File: src/rtl/d_driver.sv
// d_driver: SD 4-bit DAT-line driver for single-block reads and writes with per-line CRC16.
// Define D_DRIVER_TIMEOUT_EN to bound the R_WAIT, W_STAT and W_BUSY waits by TIMEOUT cycles.
module d_driver #(
  parameter int ADDR_W  = 10,
  parameter int TIMEOUT = 65535
) (
  input  logic              iclk,
  input  logic              irst,
  input  logic [3:0]        idata_sd,
  output logic [3:0]        odata_sd,
  input  logic              istart_read,
  input  logic              istart_write,
  output logic [ADDR_W-1:0] oaddr,
  output logic [3:0]        owdata,
  output logic              owrite_en,
  input  logic [3:0]        irdata,
  output logic              ocrc_fail,
  output logic              odone
);

  typedef enum logic [3:0] {
    IDLE, R_WAIT, R_DATA, R_CRC, R_END,
    W_PRE, W_START, W_DATA, W_CRC, W_END, W_STAT, W_BUSY,
    DONE
  } state_t;

  localparam logic [ADDR_W-1:0] DATA_LAST = '1;
  localparam logic [ADDR_W-1:0] CRC_LAST  = ADDR_W'(15);

  if (ADDR_W < 4) begin : g_bad_addr_w
    $error("d_driver: ADDR_W must be at least 4");
  end
  if (TIMEOUT < 1 || TIMEOUT > 65535) begin : g_bad_timeout
    $error("d_driver: TIMEOUT must fit the 16-bit wait counter");
  end

  state_t            state, next_state;
  logic [ADDR_W-1:0] cnt;
  logic [3:0][15:0]  crc;
  logic [2:0]        tok_cnt;
  logic [2:0]        status;
  logic              tmo_hit;
  logic              tmo_abort;

  function automatic logic [15:0] crc_step(input logic [15:0] c, input logic b);
    return {c[14:0], 1'b0} ^ ((c[15] ^ b) ? 16'h1021 : 16'h0000);
  endfunction

`ifdef D_DRIVER_TIMEOUT_EN
  localparam logic [15:0] TMO_LAST = 16'(TIMEOUT - 1);
  logic [15:0] tmo_cnt;
  logic        in_wait;

  assign in_wait = (state == R_WAIT) || (state == W_STAT) || (state == W_BUSY);

  always_ff @(posedge iclk or negedge irst) begin
    if (!irst)                    tmo_cnt <= '0;
    else if (next_state != state) tmo_cnt <= '0;
    else if (in_wait)             tmo_cnt <= tmo_cnt + 16'd1;
  end

  assign tmo_hit = in_wait && (tmo_cnt == TMO_LAST);
`else
  assign tmo_hit = 1'b0;
`endif

  always_ff @(posedge iclk or negedge irst) begin
    if (!irst) state <= IDLE;
    else       state <= next_state;
  end

  always_comb begin
    // NOTE: every output of this block gets a default first so no path infers a latch.
    next_state = state;
    tmo_abort  = 1'b0;
    odone      = 1'b0;
    unique case (state)
      IDLE: begin
        if (istart_read)       next_state = R_WAIT;
        else if (istart_write) next_state = W_PRE;
      end
      R_WAIT: begin
        if (idata_sd == 4'h0) next_state = R_DATA;
        else if (tmo_hit)     tmo_abort  = 1'b1;
      end
      R_DATA:  if (cnt == DATA_LAST) next_state = R_CRC;
      R_CRC:   if (cnt == CRC_LAST)  next_state = R_END;
      R_END:   next_state = DONE;
      W_PRE:   next_state = W_START;
      W_START: next_state = W_DATA;
      W_DATA:  if (cnt == DATA_LAST) next_state = W_CRC;
      W_CRC:   if (cnt == CRC_LAST)  next_state = W_END;
      W_END:   next_state = W_STAT;
      W_STAT: begin
        if (tok_cnt == 3'd4) next_state = W_BUSY;
        else if (tmo_hit)    tmo_abort  = 1'b1;
      end
      W_BUSY: begin
        if (idata_sd[0])  next_state = DONE;
        else if (tmo_hit) tmo_abort  = 1'b1;
      end
      DONE: begin
        odone      = 1'b1;
        next_state = IDLE;
      end
      default: next_state = IDLE;
    endcase
    if (tmo_abort) next_state = DONE;
  end

  // NOTE: all state below uses non-blocking assignments so every read sees pre-edge values.
  always_ff @(posedge iclk or negedge irst) begin
    if (!irst) begin
      cnt       <= '0;
      crc       <= '0;
      tok_cnt   <= '0;
      status    <= '0;
      odata_sd  <= 4'hF;
      oaddr     <= '0;
      owdata    <= '0;
      owrite_en <= 1'b0;
      ocrc_fail <= 1'b0;
    end else begin
      cnt       <= (next_state != state) ? '0 : cnt + ADDR_W'(1);
      owrite_en <= 1'b0;
      odata_sd  <= 4'hF;
      if (tmo_abort) ocrc_fail <= 1'b1;

      case (state)
        IDLE: begin
          if (istart_read || istart_write) begin
            crc       <= '0;
            ocrc_fail <= 1'b0;
            oaddr     <= '0;
            tok_cnt   <= '0;
          end
        end
        R_DATA: begin
          owdata    <= idata_sd;
          oaddr     <= cnt;
          owrite_en <= 1'b1;
          for (int i = 0; i < 4; i++) crc[i] <= crc_step(crc[i], idata_sd[i]);
        end
        // Feeding the received CRC through the same LFSR leaves zero when it matches.
        R_CRC:   for (int i = 0; i < 4; i++) crc[i] <= crc_step(crc[i], idata_sd[i]);
        R_END:   ocrc_fail <= (crc != '0) || (idata_sd != 4'hF);
        W_PRE, W_START, W_DATA: oaddr <= oaddr + ADDR_W'(1);
        W_STAT: begin
          if (tok_cnt == 3'd0) begin
            if (!idata_sd[0]) tok_cnt <= 3'd1;
          end else if (tok_cnt != 3'd4) begin
            status  <= {status[1:0], idata_sd[0]};
            tok_cnt <= tok_cnt + 3'd1;
          end else begin
            ocrc_fail <= (status != 3'b010);
          end
        end
        default: ;
      endcase

      // The bus is registered, so the write path is keyed on the state being entered.
      case (next_state)
        W_START: odata_sd <= 4'h0;
        W_DATA: begin
          odata_sd <= irdata;
          for (int i = 0; i < 4; i++) crc[i] <= crc_step(crc[i], irdata[i]);
        end
        W_CRC: begin
          for (int i = 0; i < 4; i++) begin
            odata_sd[i] <= crc[i][15];
            crc[i]      <= {crc[i][14:0], 1'b0};
          end
        end
        default: ;
      endcase
    end
  end

endmodule

File: config.mk
export PLATFORM = ihp-sg13g2
export DESIGN_NAME = d_driver
export DESIGN_NICKNAME = d
export VERILOG_FILES = /design/src/rtl/d_driver.sv
export SDC_FILE = /design/constraint.sdc
export NUM_CORES = 1
export LEC_CHECK = 0
export BUFFER_PORTS_ARGS = -buffer_cell sg13g2_buf_2
export CORE_MARGIN = 18
export CORE_UTILIZATION = 45
export CTS_CLUSTER_SIZE = 4
export DETAILED_ROUTE_END_ITERATION = 12
export PLACE_DENSITY_LB_ADDON = 0.25
export SYNTH_ARGS = -nofsm -noshare
export SYNTH_HDL_FRONTEND = slang
export SYNTH_SLANG_ARGS = --single-unit
File: constraint.sdc
create_clock -name iclk -period 2.7 [get_ports iclk]
set_input_delay 0.135 -clock iclk [delete_from_list [all_inputs] [get_ports iclk]]
set_output_delay 0.135 -clock iclk [all_outputs]
set_load 0.05 [all_outputs]
==> impl_metrics.ini <==
[run_status]
status = finished with violations
violations = fanout limit

[floorplanning]
tapCellCount = 0
die_area_um2 = 32690
start_util_pct = 45.47
core_area_um2 = 20750
die_y_um = 180.8
rows = 38
ios = 33
die_x_um = 180.8

[clock_network]
clock_sinks = 104
cts_tree = built
clkTransAtPathRegs_ns = 0.03
cts_hold_buf = 0
htree_levels = 4
ctsResizeCount = 0
cts_setup_buffers = 0
clk_path_buf_depth = 2
cts_buffers = 17
root_buffer = buf_8
insertion_delay_ns = 0.31

[synthesis]
synthFlopType = dfrbpq_1
ys_types = 32
synth_cells = 564
avgSynthCellArea_um2 = 16.73
yosysWarnings = 1
yosys-top-cells-count = dfrbpq_1, inv_1, a22oi_1
ys_seq_area_share_pct = 54.00
syn_area_um2 = 9437
synth_area_leaders = dfrbpq_1, a22oi_1, inv_1
synth_top_area_cell = dfrbpq_1
yosysMostFrequentCell = dfrbpq_1
post-synth-top-area-fraction_pct = 54.00
syn_nets = 576
ys_ff_latch = 104

[timing]
slew_headroom_pct = 82.56
worstMarginPinSlew_ns = 0.4373
grt_setup_unrepaired = false
timing.hold.ws_ns = 0.02690
setup-violations-final = 0
max_freq_ghz = 0.4553
fin_crit_sh_pct = 81.34
drv_fanout = 1
fin_ws_ns = 0.5037
drv_slew = 0
fin_skew_ns = 0.02633
post-route-min-period_ns = 2.196
hold_viol_final = 0
tns_ns = 0

[route]
drc = 0
drt_iter0_markers = 266
drt-total-wl_um = 16380
first_pass_iters = 4
detail-route-antenna-nets = 0
vias = 4271
wire_per_inst_um = 26.08
viasPerCell = 6.801

[setup_path]
startpoint_type = register
slowest_delay_ns = 0.24
path_cells = buf_1 > nand2_1 > or4_1 > a22oi_1 > and3_1 > and2_1 > o21ai_1 > buf_1 > buf_1 > a22oi_1 > inv_1
crit_type = reg2reg
startpoint = state[0]
ff2ff_setup_slack_ns = 0.50
cp.arrival_ns = 2.39
crit_end = crc[29]
cp_slowest_cell = dfrbpq_1
critPathRequiredTime_ns = 2.89
r2r_end = crc[29]
path_max_fanout = 8
worstSetupEndpointType = register
crit_path_frequent_cell = buf_1
r2r-start = state[0]
rr_worst_depth = 11

[global_route]
grt_max_degree = 17
overflow = 0
grtUsageTotal_pct = 6.973
grt_pass1_wl_um = 26910
antenna_found_initial = 0
grt_pass1_vias = 4328

[final_layout]
antenna_cells = 0
drive_gt1_share_pct = 8.439
finalNonFillerCells = 628
syn_to_final_growth_pct = 10.50
nNetsFinal = 634

[power]
fin_total_pwr_mw = 6.232
p_per_area_nw_per_um2 = 597.6
p_leak_nw = 705.4
ir_worst_vdd_mv = 7.374

[placement]
pre_cts_slack_ns = 0.5295
place.port_buffers = 32
dp.cells = 602
place_congestion = 0.4688
place.detailed.hpwl_um = 12400

[run]
cap_violations = 0

[worst_hold_path]
holdCritStartpoint = irdata[3]
hold_class = in2reg
sequential cells by signal, indices dropped and copies added (netlist names):
signal	cells
owdata	4
owrite_en	1
odata_sd	4
cnt	10
status	3
ocrc_fail	1
tok_cnt	3
state	4
crc	64
oaddr	10
through the flow:
step | instance area (um2) | utilization (%)
floorplan | 9437 | -
global placement | 9618 | 46.35
detailed placement | 9618 | 46.35
CTS | 10410 | 50.17
global route | 10430 | 50.24
finish | 10430 | 50.24
layout make-up:
cell class                 count  area, um2
clock inverter                 8      43.55
inverter                      76      413.7
fill                        1163      10330
multi-input combinational    341       3462
timing repair buffer          82      664.1
sequential                   104       5095
clock buffer                  17      749.3
power breakdown:
part	total, mW	switching, mW	internal, mW
Combinational	1.76	1.11	0.641
Sequential	3.13	0.280	2.85
Clock	1.34	0.447	0.896
Total	6.23	1.84	4.39
how the worst min path moves through the flow:
stage	end	cells after the start
after floorplan	odata_sd[1]	1
after global placement	crc[28]	1
after detailed placement	crc[16]	2
after CTS	odata_sd[3]	2
after global routing	odata_sd[3]	2
final	odata_sd[3]	2
cells in the final DEF (no fill, tap or decap), types with 7 or more instances in the layout:
cell	Yosys	layout
nor2b_1	13	13
a22oi_1	65	65
nand2b_1	9	9
nand2_1	35	35
and2_1	12	12
buf_1	16	48
buf_2	16	33
a21oi_1	16	16
buf_16	0	16
nor4_1	22	22
o21ai_1	37	37
nand3_1	11	11
inv_1	76	84
nor3_1	11	11
nor2_1	40	40
a221oi_1	17	17
mux2_1	7	7
dfrbpq_1	104	104
critical path, delay by kind of cell (launching register included):
kind	cells	cell delay, ns
DFF	1	0.24
AOI/OAI and AO/OA	3	0.44
buffers and inverters	4	0.57
and+or+nand+nor	4	0.84
kinds of logic after synthesis:
kind of cell / after synthesis / share of synthesized area, %
AO/OA/AOI/OAI: 141 / 16.01
XOR/XNOR: 10 / 1.539
flip-flops: 104 / 54.00
AND/OR/NAND/NOR: 183 / 17.77
buffers and inverters: 119 / 9.328
multiplexers: 7 / 1.346
metal layers:
metal   wire (um)  track usage [%]  share of wire (%)  up-vias
Metal4        776           0.1094                4.7        6
Metal5         29                0               0.18        -
Metal1          -                -                  -     2178
Metal2       8083            17.14                 49     1941
Metal3       7490            11.33                 46      146
Power figures use the tool's default switching activity.
